<file path="config.mk">
export PLATFORM = ihp-sg13g2
export DESIGN_NAME = up_dn_counter_driver_flat
export DESIGN_NICKNAME = d
export VERILOG_FILES = /design/src/rtl/up_dn_counter_driver_if.sv /design/src/rtl/up_dn_counter_driver.sv /design/src/flat_wrapper.sv
export SDC_FILE = /design/constraint.sdc
export NUM_CORES = 1
export LEC_CHECK = 0
export BUFFER_PORTS_ARGS = -buffer_cell sg13g2_buf_2
export CAP_MARGIN = 25
export CORE_MARGIN = 22
export CORE_UTILIZATION = 55
export CTS_BUF_LIST = sg13g2_buf_4
export DETAILED_ROUTE_END_ITERATION = 8
export GPL_TIMING_DRIVEN = 0
export PLACE_DENSITY = 0.83
export SYNTH_ARGS = -nofsm -noshare
export SYNTH_HDL_FRONTEND = slang
export SYNTH_SLANG_ARGS = --single-unit
</file>
<file path="constraint.sdc">
create_clock -name clk -period 1.8 [get_ports clk]
set_clock_uncertainty 0.1 [all_clocks]
set_input_delay 0.36 -clock clk [delete_from_list [all_inputs] [get_ports clk]]
set_output_delay 0.36 -clock clk [all_outputs]
set_load 0.01 [all_outputs]
</file>
<file path="src/rtl/up_dn_counter_driver_if.sv">
// rtl/up_dn_counter_driver_if.sv - request and counter-command signal bundle for up_dn_counter_driver
interface up_dn_counter_driver_if #(
  parameter int WIDTH = 5
);
  // request side
  logic             req_valid;
  logic             req_ready;
  logic             req_load;
  logic [WIDTH-1:0] req_base;
  logic [WIDTH-1:0] req_target;
  // counter command side
  logic [WIDTH-1:0] cnt_in;
  logic             cnt_load;
  logic             cnt_up;
  logic             cnt_down;
  logic [WIDTH-1:0] cnt_value;
  logic             cnt_high;
  logic             cnt_low;
  // status
  logic             busy;
  logic             done;
  logic             err;
  logic [5:0]       steps;

  // driver view
  modport slave (
    input  req_valid, req_load, req_base, req_target,
    input  cnt_value, cnt_high, cnt_low,
    output req_ready, cnt_in, cnt_load, cnt_up, cnt_down,
    output busy, done, err, steps
  );

  // request source / counter view
  modport master (
    output req_valid, req_load, req_base, req_target,
    output cnt_value, cnt_high, cnt_low,
    input  req_ready, cnt_in, cnt_load, cnt_up, cnt_down,
    input  busy, done, err, steps
  );
endinterface

</file>
<file path="src/rtl/up_dn_counter_driver.sv">
// rtl/up_dn_counter_driver.sv - steps a saturating up/down counter to a requested target
module up_dn_counter_driver #(
  parameter int WIDTH   = 5,
  parameter int TIMEOUT = 40
) (
  input  logic                  clk,
  input  logic                  rst,
  up_dn_counter_driver_if.slave bus
);

  localparam int TW = $clog2(TIMEOUT + 1);

  typedef enum logic [2:0] {
    IDLE = 3'd0,
    LOAD = 3'd1,
    STEP = 3'd2,
    DONE = 3'd3,
    ERR  = 3'd4
  } state_t;

  state_t           state;
  logic [WIDTH-1:0] target_r;
  logic [WIDTH-1:0] base_r;
  logic             load_r;
  logic [5:0]       steps_r;
  logic [TW-1:0]    timer;

  logic need_up;
  logic need_down;
  logic at_target;
  logic step_fault;

  // Direction is taken live from the counter output, so the counter must be registered.
  assign need_up    = (bus.cnt_value < target_r);
  assign need_down  = (bus.cnt_value > target_r);
  assign at_target  = (bus.cnt_value == target_r);
  assign step_fault = (need_up && bus.cnt_high) ||
                      (need_down && bus.cnt_low) ||
                      (timer == TW'(TIMEOUT));

  // Command and status outputs decode the state register; reset drops them at once.
  assign bus.req_ready = (state == IDLE) && !rst;
  assign bus.cnt_in    = base_r;
  assign bus.cnt_load  = (state == LOAD) && load_r;
  assign bus.cnt_up    = (state == STEP) && need_up;
  assign bus.cnt_down  = (state == STEP) && need_down;
  assign bus.busy      = (state != IDLE);
  assign bus.done      = (state == DONE);
  assign bus.err       = (state == ERR);
  assign bus.steps     = steps_r;

  // Request capture, load/step sequencing, step counting and timeout.
  always_ff @(posedge clk or posedge rst) begin
    if (rst) begin
      state    <= IDLE;
      target_r <= '0;
      base_r   <= '0;
      load_r   <= 1'b0;
      steps_r  <= '0;
      timer    <= '0;
    end else begin
      case (state)
        IDLE: begin
          if (bus.req_valid) begin
            target_r <= bus.req_target;
            base_r   <= bus.req_base;
            load_r   <= bus.req_load;
            steps_r  <= '0;
            timer    <= '0;
            state    <= bus.req_load ? LOAD : STEP;
          end
        end
        LOAD: begin
          state <= STEP;
        end
        STEP: begin
          // Reaching the target takes priority over any fault seen on the same edge.
          if (at_target) begin
            state <= DONE;
          end else if (step_fault) begin
            state <= ERR;
          end else if (need_up || need_down) begin
            if (steps_r != 6'd63) begin
              steps_r <= steps_r + 6'd1;
            end
            timer <= timer + TW'(1);
          end
        end
        DONE: begin
          state <= IDLE;
        end
        ERR: begin
          state <= IDLE;
        end
        default: begin
          state <= IDLE;
        end
      endcase
    end
  end

endmodule

</file>
<file path="src/flat_wrapper.sv">
// flat-port wrapper written by rule: the top's interface ports become plain ports
module up_dn_counter_driver_flat 
#(
  parameter int WIDTH   = 5,
  parameter int TIMEOUT = 40
)
  (clk, rst, bus_req_valid, bus_req_load, bus_req_base, bus_req_target, bus_cnt_value, bus_cnt_high, bus_cnt_low, bus_req_ready, bus_cnt_in, bus_cnt_load, bus_cnt_up, bus_cnt_down, bus_busy, bus_done, bus_err, bus_steps);
  up_dn_counter_driver_if #(.WIDTH(WIDTH)) bus_i ();
  input  logic clk;
  input  logic rst;
  input wire logic [$bits(bus_i.req_valid)-1:0] bus_req_valid;
  input wire logic [$bits(bus_i.req_load)-1:0] bus_req_load;
  input wire logic [$bits(bus_i.req_base)-1:0] bus_req_base;
  input wire logic [$bits(bus_i.req_target)-1:0] bus_req_target;
  input wire logic [$bits(bus_i.cnt_value)-1:0] bus_cnt_value;
  input wire logic [$bits(bus_i.cnt_high)-1:0] bus_cnt_high;
  input wire logic [$bits(bus_i.cnt_low)-1:0] bus_cnt_low;
  output wire logic [$bits(bus_i.req_ready)-1:0] bus_req_ready;
  output wire logic [$bits(bus_i.cnt_in)-1:0] bus_cnt_in;
  output wire logic [$bits(bus_i.cnt_load)-1:0] bus_cnt_load;
  output wire logic [$bits(bus_i.cnt_up)-1:0] bus_cnt_up;
  output wire logic [$bits(bus_i.cnt_down)-1:0] bus_cnt_down;
  output wire logic [$bits(bus_i.busy)-1:0] bus_busy;
  output wire logic [$bits(bus_i.done)-1:0] bus_done;
  output wire logic [$bits(bus_i.err)-1:0] bus_err;
  output wire logic [$bits(bus_i.steps)-1:0] bus_steps;
  assign bus_i.req_valid = bus_req_valid;
  assign bus_i.req_load = bus_req_load;
  assign bus_i.req_base = bus_req_base;
  assign bus_i.req_target = bus_req_target;
  assign bus_i.cnt_value = bus_cnt_value;
  assign bus_i.cnt_high = bus_cnt_high;
  assign bus_i.cnt_low = bus_cnt_low;
  assign bus_req_ready = bus_i.req_ready;
  assign bus_cnt_in = bus_i.cnt_in;
  assign bus_cnt_load = bus_i.cnt_load;
  assign bus_cnt_up = bus_i.cnt_up;
  assign bus_cnt_down = bus_i.cnt_down;
  assign bus_busy = bus_i.busy;
  assign bus_done = bus_i.done;
  assign bus_err = bus_i.err;
  assign bus_steps = bus_i.steps;
  up_dn_counter_driver #(.WIDTH(WIDTH), .TIMEOUT(TIMEOUT)) u_core (.clk(clk), .rst(rst), .bus(bus_i));
endmodule
</file>
Yosys cells after proc, flatten, opt, wreduce, memory -nomap -nowiden. Index checks and enable logic that the tools add are counted.

Muxes and demuxes: 15. Reduce and logical (&&, ||, !) cells: 17. $lt $le $gt $ge: 2. Add/sub/neg operators: 2. Equality and inequality tests: 13.

Operator list (number): 6-bit two-way mux (8); 6-bit case mux with 2 select lines (2); 6-bit by 1-bit adder with 6-bit output, second input constant (2); 2-bit != test, second input constant (5); 3-bit two-way mux (3); 3-bit case mux with 3 select lines (1); 3-bit by 2-bit equality test with 1-bit output, second input constant (2); 6-bit equality test, second input constant (1); 1-bit logical AND (6); 6-bit != test, second input constant (1); 6-bit AND reduction (1); 5-bit equality test (1); 5-bit greater-than comparator (1); 5-bit less-than comparator (1); 5-bit AND reduction (1); 2-bit AND reduction (2); 3-bit by 1-bit equality test with 1-bit output, second input constant (1); 3-bit equality test, second input constant (1); 3-bit logical NOT (1); 1-bit logical OR (3); 3-bit by 1-bit != test with 1-bit output, second input constant (1); 3-bit nonzero test (1); 2-bit two-way mux (1); 2-bit nonzero test (1); 1-bit logical NOT (1).

Output and inout port bits: 18. Register bits: 26. Word-level logic and storage cells: 55. Input bits: 21.

Logic depth before layout (Yosys ltp). Gate-level depths: netlist (run 1).

Depth in word-level cells: 7. Gate-level depth with buffers: 8. Gate-level depth less buffers: 7.

Worst setup path after synthesis (run 1). OpenSTA, ideal clock, no wires.

Kind: input -> register. Start: input bus_cnt_value[0]. End: register u_core.steps_r[0], in the netlist u_core.bus.steps[0]. Arrival time: 1400 ps. Required time: 1581 ps. Library setup time: 119 ps. Cell stages on the path: 8. Buffers on the path: 1. Path slack: 181 ps. Path through: nand2b_1 -> a221oi_1 -> nor4_1 -> nor4_2 -> mux2_2 -> and2_1 -> buf_8 -> mux2_1.

Word-level cells in the longest chain between the ends: 6. Elaborated cells on any way between the ends: 12. Those cells by class: order compare: 2; eq/ne: 4; reduce/logical: 6.

Ends and longest elaborated chain: start: declaration (RTL line flat_wrapper.sv:15) `input wire logic [$bits(bus_i.cnt_value)-1:0] bus_cnt_value;`; 5-bit less-than comparator / 5-bit greater-than comparator (equally long branches) (RTL line up_dn_counter_driver.sv:34, up_dn_counter_driver.sv:35); 1-bit logical AND (on tied branches) (RTL line up_dn_counter_driver.sv:37, up_dn_counter_driver.sv:38); 1-bit logical OR (RTL line up_dn_counter_driver.sv:37) `assign step_fault = (need_up && bus.cnt_high) ||`; 1-bit logical OR (RTL line up_dn_counter_driver.sv:38) `(need_down && bus.cnt_low) ||`; 2-bit != test (no line); 6-bit AND reduction (no line) (*); end signal: assignment (RTL line up_dn_counter_driver.sv:84) `steps_r <= steps_r + 6'd1;`; end: declaration (RTL line up_dn_counter_driver.sv:25) `logic [5:0] steps_r;`.

Mark *: on every way between the ends. The rest lies on a longest branch, timed or not. A chain may end at the register's enable or synchronous reset.

Final worst setup path (run 1). Same ends and word-level chain as after synthesis.

==> impl_metrics.py, run 1 <==
metrics = {
    "synthesis": {
        "synth_area_leaders": "dfrbpq_1 (47%), o21ai_1 (6.7%), a21oi_1 (6.4%), nand3_1 (5.7%), inv_1 (5.5%)",
        "synth_top_area_share": 0.473,
        "yosys_warnings": 1,
        "synth.area.mux_share": 0.0283,
        "synth_comb_area_leader": "simple AND/OR/NAND/NOR gates",
        "syn_avg_cell_area_um2": 15.0,
        "yosysSeqAreaShare": 0.473,
        "ys_seq_elements": 26,
        "synth_cell_type_count": 27,
        "synth_cells": 180,
        "yosys.area_share.simple": 0.234,
        "synth_fp_nets": 201,
        "synth_compound_area_frac": 0.168,
        "netlist_area_um2": 2690,
        "synth-xor-area-share": 0.0162,
        "synth_flop_cell": "dfrbpq_1",
        "yosysMostFrequentCell": "inv_1",
        "synth.largest_area_cell": "dfrbpq_1",
        "yosys-top-cells-count": "inv_1 (27), dfrbpq_1 (26), o21ai_1 (20), a21oi_1 (19), nand3_1 (17)",
    },
    "power": {
        "comb_power_share": 0.390,
        "p_sw_mw": 0.711,
        "p_int_mw": 1.52,
        "power_density_nw_per_um2": 689,
        "p_seq_frac": 0.505,
        "p_clk_frac": 0.105,
        "switching_share": 0.319,
        "vdd_ir_drop_max_mv": 7.55,
        "p_leak_nw": 112,
    },
    "clock_tree": {
        "clock_path_buffers": 2,
        "clkTransAtPathRegs_ns": 0.05,
        "cts_num_sinks": 26,
        "clk_latency_ns": 0.20,
        "cts_tree": "built",
        "cts_made_buffers": 5,
        "root_buffer": "buf_4",
        "htreeDepth": 2,
        "holdBufCountCts": 0,
    },
    "worst_setup_path": {
        "path_class": "input pin to register",
        "cp-start-kind": "input pin",
        "crit_required_ns": 1.78,
        "critical_path_arrival_ns": 1.71,
        "path_max_fanout": 8,
        "cp-end-kind": "register",
    },
    "global_routing": {
        "grt_max_degree": 9,
        "antenna_found_initial": 0,
        "overflow": 0,
        "track_usage": 0.0704,
        "grt_pass1_vias": 1473,
        "grt_pass1_wl_um": 9480,
    },
    "sta": {
        "min_period_over_period": 0.956,
        "finalSetupViolations": 0,
        "setup_ws_ns": 0.0786,
        "drv_fanout": 0,
        "maxSlewViolCount": 0,
        "worst_pin_slew_ns": 0.240,
        "rsz0062_at_grt": "true",
        "slew_headroom": 0.904,
        "period_needed_ns": 1.72,
        "final.setup.tns_ns": 0,
        "timing.fmax_mhz": 581,
        "finalHoldViolCount": 0,
    },
    "drt": {
        "routed_wl_um": 6090,
        "vias": 1534,
        "wl_per_cell_um": 25.7,
        "dr_wl_metal4_um": 405,
        "drc": 0,
        "viasPerCell": 6.47,
        "drtIter0Drc": 152,
        "ant_nets": 0,
        "metal2Wirelength_um": 3230,
        "dr_wl_metal3_um": 2460,
        "firstDrtPassIters": 4,
    },
    "layout": {
        "fin_area_um2": 3230,
        "utilization": 0.683,
        "n_antenna_cell": 0,
        "layout-drive-gt1-share": 0.236,
        "layout-area-overhead-vs-synth_pct": 20.0,
        "finalNetCount": 258,
    },
    "floorplan": {
        "start_util": 0.569,
        "core_area_um2": 4740,
        "die_height_um": 114,
        "die_area_um2": 13000,
        "num_rows": 18,
        "tap_cells": 0,
        "die_x_um": 114,
        "ioPinCount": 39,
    },
    "run": {
        "cap_violations": 0,
    },
    "place": {
        "gp_congestion": 0.543,
        "dpl_worst_slack_ns": -0.184,
        "hpwl_um": 4890,
        "portBuffers": 38,
        "dpl-instance-area_um2": 3120,
    },
    "hold_path": {
        "hold_class": "register to register",
    },
    "outcome": {
        "status": "completed",
    },
}
## stage by stage
| stage | cells | power, mW | hold WS, ns |
|---|---|---|---|
| after floorplan | 180 | 1.66 | 0.179 |
| after global placement | 218 | 1.88 | 0.183 |
| after detailed placement | 229 | 1.97 | 0.192 |
| after CTS | 236 | 2.20 | 0.209 |
| after global routing | 237 | 2.35 | 0.211 |
| final | 237 | 2.23 | 0.208 |
## sequential cells by signal, indices dropped and copies added, names as in the netlist
register and count:
u_core.bus.cnt_in 5, u_core.bus.steps 6, u_core.load_r 1, u_core.state 3, u_core.target_r 5, u_core.timer 6
## metal layers
layer	up-vias	global-route usage	part of all wire
Metal5	-	0	0
Metal4	0	0.00230	0.066
Metal3	82	0.0945	0.40
Metal2	697	0.199	0.53
Metal1	755	-	-
## logic make-up after synthesis
logic type,after synthesis
muxes,4
xor gates and xnor gates,3
AOI/OAI and AO/OA,47
DFF,26
and+or+nand+nor,66
buffers and inverters,34
## worst paths after layout
kind	from	end	slack (ns)	cells after the start
max reg2reg	u_core.target_r[0]$_DFFE_PP0P_	u_core.bus.steps[0]$_DFFE_PP0P_	0.10	9
max in group asynchronous	rst	u_core.target_r[2]$_DFFE_PP0P_	0.89	4
min reg2reg	u_core.load_r$_DFFE_PP0P_	u_core.load_r$_DFFE_PP0P_	0.21	2
min in group asynchronous	rst	u_core.timer[2]$_DFFE_PP0P_	0.42	3
max	bus_cnt_value[0]	u_core.bus.steps[0]$_DFFE_PP0P_	0.08	10
min	u_core.load_r$_DFFE_PP0P_	u_core.load_r$_DFFE_PP0P_	0.21	2
## power groups by stage
| stage | clock network [mW] | logic [mW] | registers [mW] |
|---|---|---|---|
| 6_report | 0.234 | 0.869 | 1.12 |
| 5_1_grt | 0.260 | 0.954 | 1.14 |
| 4_1_cts | 0.238 | 0.839 | 1.12 |
| 3_5_place_dp | 0 | 0.837 | 1.13 |
| 3_3_place_gp | 0 | 0.757 | 1.12 |
| 2_1_floorplan | 0 | 0.539 | 1.12 |
## area by class of cell
cell class                      instances  area, um^2
Fill cell                             242        1500
Clock inverter                          2        10.9
Multi-Input combinational cell        120        1220
Sequential cell                        26        1270
Timing Repair Buffer                   50         437
Buffer                                  7        70.8
Clock buffer                            5        72.6
Inverter                               27         147
## critical path, stage by stage
cell	delay, ns
buf_2	0.07
nand2b_1	0.10
a221oi_1	0.17
nor4_1	0.11
nor4_2	0.21
mux2_2	0.25
and2_1	0.09
buf_8	0.08
buf_2	0.12
mux2_1	0.15
## what timing repair did
item,4_1_cts,5_1_grt
resized for setup,0,7
endpoints found under the setup margin,0,16
setup buffers,0,1
## placed cells by master, fill, tap and decap left out, types with 5 or more instances in the layout
cell type | Yosys | routed
a21oi_1 | 19 | 19
and3_1 | 7 | 7
buf_1 | 4 | 13
buf_2 | 2 | 43
buf_4 | 0 | 5
dfrbpq_1 | 26 | 26
inv_1 | 27 | 29
nand3_1 | 17 | 17
nor2_1 | 11 | 10
nor3_1 | 6 | 5
nor4_1 | 5 | 5
o21ai_1 | 20 | 20
No activity file was read; power rests on OpenSTA's default activity.
==> run 2: changes to the inputs <==
CORE_ASPECT_RATIO = 0.8   (was unset)
CORE_MARGIN = 24   (was 22)
SLEW_MARGIN = 20   (was unset)
==> run 2 against run 1 <==
Net effect:
- register-to-register slack about the same
- count of clock-buffer cells in the layout unchanged
- maximum frequency down 0.93%
- combinational power down 1%
- largest power group unchanged
- global-route usage down 0.98 points
- largest cell class unchanged
- cell area up 1.1%
- via count down 3.8%
- sequential power about the same
==> impl_metrics.py, run 2 (same netlist as run 1, synthesis figures left out) <==
metrics = {
    "run": {
        "cap_violations": 0,
    },
    "hold_path": {
        "hold_class": "register to register",
        "min_delay_path_depth": 2,
    },
    "global_routing": {
        "antenna_found_initial": 0,
        "grt_max_degree": 9,
        "use_metal3": 0.0961,
        "grt_use_metal2": 0.152,
        "grt_pass1_vias": 1517,
        "overflow": 0,
        "track_usage": 0.0606,
        "use_metal4": 0.000661,
        "grt_pass1_wl_um": 9370,
        "busiest_layer": "Metal2",
    },
    "worst_setup_path": {
        "crit_cells": 10,
        "cp-start-kind": "input pin",
        "crit_family": "simple AND/OR/NAND/NOR gates",
        "path_max_fanout": 8,
        "ff2ff_setup_slack_ns": 0.09,
        "worstRegToRegCells": 9,
        "worst-path-buf-inv": 3,
        "critPathMaxStageDelay_ns": 0.25,
        "critical_path_arrival_ns": 1.72,
        "slowest_stage": "mux2_2",
        "path_class": "input pin to register",
        "cp-end-kind": "register",
        "cp_cell_sequence": "buf_2, nand2b_1, a221oi_1, nor4_2, nor4_2, mux2_2, and2_1, buf_8, buf_2, mux2_1",
        "crit_required_ns": 1.78,
    },
    "layout": {
        "n_antenna_cell": 0,
        "layout-drive-gt1-share": 0.244,
        "layout-area-overhead-vs-synth_pct": 21.3,
        "finalNetCount": 259,
        "fin_area_um2": 3270,
        "final_common_cell": "buf_2",
        "fillCellCount": 197,
        "layout_common_cells": "buf_2 (43), inv_1 (29), dfrbpq_1 (26)",
        "utilization": 0.737,
    },
    "sta": {
        "finalHoldViolCount": 0,
        "period_needed_ns": 1.74,
        "rsz0062_at_grt": "true",
        "timing.fmax_mhz": 576,
        "hold_slack_ns": 0.207,
        "slew_headroom": 0.905,
        "finalSetupViolations": 0,
        "drv_fanout": 0,
        "min_period_over_period": 0.965,
        "setup_ws_ns": 0.0624,
        "maxSlewViolCount": 0,
        "worst_pin_slew_ns": 0.237,
    },
    "place": {
        "dpl_worst_slack_ns": -0.171,
        "portBuffers": 38,
        "dpl-instance-area_um2": 3130,
        "gp_congestion": 0.504,
        "hpwl_um": 4720,
    },
    "drt": {
        "drtIter0Drc": 143,
        "viasPerCell": 6.20,
        "ant_nets": 0,
        "vias": 1476,
        "firstDrtPassIters": 4,
        "wl_per_cell_um": 24.8,
        "routed_wl_um": 5910,
        "drc": 0,
    },
    "floorplan": {
        "core_area_um2": 4440,
        "die_height_um": 111,
        "die_area_um2": 14000,
        "start_util": 0.607,
        "die_x_um": 126,
        "num_rows": 15,
        "tap_cells": 0,
        "ioPinCount": 39,
    },
    "clock_tree": {
        "cts_num_sinks": 26,
        "cts_made_buffers": 5,
        "cts_tree": "built",
        "clk_latency_ns": 0.20,
        "root_buffer": "buf_4",
        "holdBufCountCts": 0,
        "htreeDepth": 2,
        "clkTransAtPathRegs_ns": 0.05,
        "clock_path_buffers": 2,
    },
    "power": {
        "vdd_ir_drop_max_mv": 7.13,
        "p_leak_nw": 93.9,
        "power_density_nw_per_um2": 677,
    },
    "outcome": {
        "status": "completed",
    },
}
-- run 2: cell count changes in the layout (fill, tap and decap cells not counted), sizes merged --
cell	delta
buf	+1
-- run 2: stage by stage --
stage / std cells / total power [mW] / setup TNS, ns
2_1_floorplan: 180 / 1.66 / 0
3_3_place_gp: 218 / 1.88 / 0
3_5_place_dp: 230 / 1.95 / -0.957
4_1_cts: 237 / 2.18 / 0
5_1_grt: 238 / 2.36 / -0.0433
6_report: 238 / 2.22 / 0
-- run 2: repair_timing --
item / CTS / global route
endpoints found under the setup margin: 0 / 17
setup buffers: 0 / 1
gates resized for setup: 0 / 9
-- run 2: path summary, 6_finish.rpt --
| kind | to | start |
|---|---|---|
| max in group asynchronous | u_core.bus.cnt_in[4]$_DFFE_PP0P_ | rst |
| min in group asynchronous | u_core.timer[2]$_DFFE_PP0P_ | rst |
| worst max register to register | u_core.bus.steps[0]$_DFFE_PP0P_ | u_core.target_r[0]$_DFFE_PP0P_ |
| worst max-delay path | u_core.bus.steps[0]$_DFFE_PP0P_ | bus_cnt_value[0] |
| worst min-delay path | u_core.load_r$_DFFE_PP0P_ | u_core.load_r$_DFFE_PP0P_ |
| worst min register to register | u_core.load_r$_DFFE_PP0P_ | u_core.load_r$_DFFE_PP0P_ |
-- run 2: layer usage --
metal / wire [um] / up-vias / part of all wire
Metal1: - / 760 / -
Metal5: 0 / - / 0
Metal3: 2650 / 52 / 0.45
Metal2: 3030 / 664 / 0.51
Metal4: 226 / 0 / 0.038
-- run 2: tightest hold or removal path, delay by kind of cell, from the launching register on --
| kind | cells | cell delay [ns] |
|---|---|---|
| flip-flops | 1 | 0.17 |
| AO/OA/AOI/OAI | 1 | 0.06 |
| buffers and inverters | 1 | 0.04 |
-- run 2: power breakdown --
| group | internal, mW | switching [mW] |
|---|---|---|
| logic | 0.380 | 0.480 |
| registers | 1.03 | 0.0882 |
| clock network | 0.106 | 0.128 |
| total | 1.52 | 0.696 |
-- run 2: area by class of cell --
class                   instances  area, um^2  area share
plain buffers                   7        70.8      0.0216
clock buffers                   5        72.6      0.0222
clock inverters                 2        10.9     0.00333
inverters                      27         147      0.0449
multi-input cells             120        1250       0.382
flip-flops and latches         26        1270       0.390
repair buffers                 51         445       0.136
==> run 3: changes to the inputs <==
ABC_AREA = 1   (was unset)
CORE_ASPECT_RATIO = unset   (was 0.8)
PLACE_DENSITY = 0.84   (was 0.83)
==> run 3 against run 2 <==
Net effect:
- global-route usage fell by 0.57 points
- worst setup slack better by 0.24 ns
- first-iteration DRC count decreased by 52%
- synthesized area fell by 2.2%
- synthesized cell count unchanged
- sequential power hardly changed
- sequential cell count is the same
- maximum frequency grew 16%
- register-to-register slack improved by 0.21 ns
- critical path type is now register to register
- largest power group unchanged
==> impl_metrics.py, run 3 <==
metrics = {
    "power": {
        "vdd_ir_drop_max_mv": 4.58,
        "p_clk_frac": 0.109,
        "switching_share": 0.313,
        "p_leak_nw": 98.7,
        "p_sw_mw": 0.652,
        "comb_power_share": 0.355,
        "p_int_mw": 1.43,
        "power_density_nw_per_um2": 669,
        "p_seq_frac": 0.535,
    },
    "outcome": {
        "status": "completed",
    },
    "clock_tree": {
        "htreeDepth": 2,
        "cts_tree": "built",
        "cts_num_sinks": 26,
        "clock_path_buffers": 2,
        "clk_latency_ns": 0.20,
        "root_buffer": "buf_4",
        "postCtsResizedCells": 0,
        "holdBufCountCts": 0,
        "cts_made_buffers": 5,
        "cts_setup_buffers": 0,
        "clkTransAtPathRegs_ns": 0.05,
    },
    "floorplan": {
        "tap_cells": 0,
        "die_area_um2": 13700,
        "num_rows": 17,
        "ioPinCount": 39,
        "start_util": 0.593,
        "die_x_um": 117,
        "die_height_um": 117,
        "core_area_um2": 4440,
    },
    "layout": {
        "n_antenna_cell": 0,
        "layout-area-overhead-vs-synth_pct": 18.2,
        "layout.cells.non_filler": 232,
        "layout_common_cells": "buf_2 (38), nand2_1 (34), dfrbpq_1 (26)",
        "multiInputGateArea_um2": 1210,
        "layout-drive-gt1-share": 0.310,
        "fillCellCount": 228,
        "final_common_cell": "buf_2",
        "finalNetCount": 253,
        "regArea_um2": 1270,
    },
    "place": {
        "portBuffers": 38,
        "gp_congestion": 0.540,
        "dp.cells": 225,
        "hpwl_um": 4340,
    },
    "synthesis": {
        "yosysMostFrequentCell": "nand2_1",
        "yosysSeqAreaShare": 0.483,
        "synth_cell_type_count": 22,
        "yosys_warnings": 1,
        "synth_fp_nets": 201,
        "synth_area_leaders": "dfrbpq_1 (48%), nand2_1 (9.4%), nand2_2 (6.6%), nor2_1 (6.1%), mux2_1 (4.8%)",
        "synth_top_area_share": 0.483,
        "synth_cells": 180,
        "netlist_area_um2": 2630,
        "synth_compound_area_frac": 0.0675,
        "syn_avg_cell_area_um2": 14.6,
        "synth.area.mux_share": 0.0482,
        "synth-xor-area-share": 0,
        "ys_seq_elements": 26,
        "yosys-top-cells-count": "nand2_1 (34), dfrbpq_1 (26), nor2_1 (22), nand2_2 (16), inv_1 (15)",
        "synth_flop_cell": "dfrbpq_1",
        "yosys.area_share.simple": 0.342,
        "synth_comb_area_leader": "simple AND/OR/NAND/NOR gates",
        "synth.largest_area_cell": "dfrbpq_1",
    },
    "hold_path": {
        "hold_path_end": "u_core.load_r$_DFFE_PP0P_",
        "hp-start": "u_core.load_r$_DFFE_PP0P_",
        "min_delay_path_depth": 2,
        "hold_class": "register to register",
    },
    "sta": {
        "timing.fmax_mhz": 668,
        "maxSlewViolCount": 0,
        "period_needed_ns": 1.50,
        "drv_fanout": 0,
        "finalSetupViolations": 0,
        "worst_pin_slew_ns": 0.260,
        "rsz0062_at_grt": "false",
        "min_period_over_period": 0.832,
        "final.setup.tns_ns": 0,
        "slew_headroom": 0.896,
        "finalHoldViolCount": 0,
    },
    "worst_setup_path": {
        "path_max_fanout": 7,
        "r2r_start": "u_core.target_r[4]$_DFFE_PP0P_",
        "critical_path_arrival_ns": 1.48,
        "worstRegToRegCells": 13,
        "path_class": "register to register",
        "cp-end-kind": "register",
        "cp-start-kind": "register",
        "ff2ff_setup_slack_ns": 0.30,
        "crit_required_ns": 1.78,
        "r2r_end": "u_core.bus.steps[0]$_DFFE_PP0P_",
    },
    "drt": {
        "wl_per_cell_um": 22.6,
        "ant_nets": 0,
        "dr_wl_metal4_um": 173,
        "vias": 1344,
        "metal2Wirelength_um": 2930,
        "drc": 0,
        "dr_wl_metal3_um": 2150,
        "routed_wl_um": 5250,
        "drtIter0Drc": 68,
        "viasPerCell": 5.79,
        "firstDrtPassIters": 4,
    },
    "global_routing": {
        "grt_pass1_wl_um": 8370,
        "overflow": 0,
        "antenna_found_initial": 0,
        "grt_max_degree": 9,
        "grt_pass1_vias": 1310,
        "track_usage": 0.0549,
    },
    "run": {
        "cap_violations": 0,
    },
}
run 3: worst max-delay path by stage:
| stage | from | endpoint | slack, ns | cells after the start |
|---|---|---|---|---|
| after floorplan | bus_cnt_value[1] | u_core.bus.steps[0]$_DFFE_PP0P_ | 0.41 | 13 |
| after global placement | bus_cnt_value[4] | u_core.bus.steps[5]$_DFFE_PP0P_ | 0.18 | 13 |
| after detailed placement | bus_cnt_value[0] | u_core.timer[5]$_DFFE_PP0P_ | 0.12 | 12 |
| after CTS | u_core.target_r[4]$_DFFE_PP0P_ | bus_cnt_down | 0.30 | 8 |
| after global routing | u_core.state[2]$_DFFE_PP0P_ | u_core.bus.steps[0]$_DFFE_PP0P_ | 0.16 | 10 |
| final | u_core.target_r[4]$_DFFE_PP0P_ | u_core.bus.steps[0]$_DFFE_PP0P_ | 0.30 | 13 |
run 3: layout make-up:
class                      instances  area share
clock inverter                     2     0.00350
multi-input combinational        130       0.388
buffer                             1     0.00233
timing repair buffer              45       0.127
sequential                        26       0.409
inverter                          23      0.0472
clock buffer                       5      0.0233
run 3: logic make-up after synthesis:
family,count (synthesis)
AND/OR/NAND/NOR,104
flip-flops,26
buffers and inverters,24
AO/OA/AOI/OAI,19
multiplexers,7
run 3: worst max-delay path, stage by stage (launching register included):
cell and delay, ns:
dfrbpq_1 0.23, inv_4 0.04, nand2_2 0.03, nand2_2 0.06, nor2_2 0.07, nand3_1 0.18, nand2_2 0.06, nand2_2 0.05
nand2_2 0.04, nand2_2 0.06, nand2_2 0.08, nand3_1 0.25, nand2_1 0.08, nand2_1 0.06
run 3: power by group through the flow:
stage / logic (mW) / clock network [mW] / registers (mW)
after floorplan: 0.484 / 0 / 1.12
after global placement: 0.699 / 0 / 1.12
after detailed placement: 0.744 / 0 / 1.12
after CTS: 0.745 / 0.236 / 1.12
after global routing: 0.834 / 0.261 / 1.13
final: 0.741 / 0.228 / 1.12
run 3: per-stage QoR:
step	worst slack [ns]	hold slack (ns)	power (mW)	utilization	instance area, um^2
after floorplan	0.406	0.167	1.61	-	2630
after global placement	0.176	0.181	1.81	0.671	2980
after detailed placement	0.125	0.186	1.87	0.682	3030
after CTS	0.299	0.199	2.10	0.701	3110
after global routing	0.156	0.221	2.22	0.701	3110
final	0.303	0.196	2.08	0.701	3110
run 3: layer usage:
metal   global-route usage  part of all wire  up-vias
Metal2               0.147              0.56      594
Metal5                   0                 0        -
Metal1                   -                 -      711
Metal4                   0             0.033        0
Metal3              0.0805              0.41       39
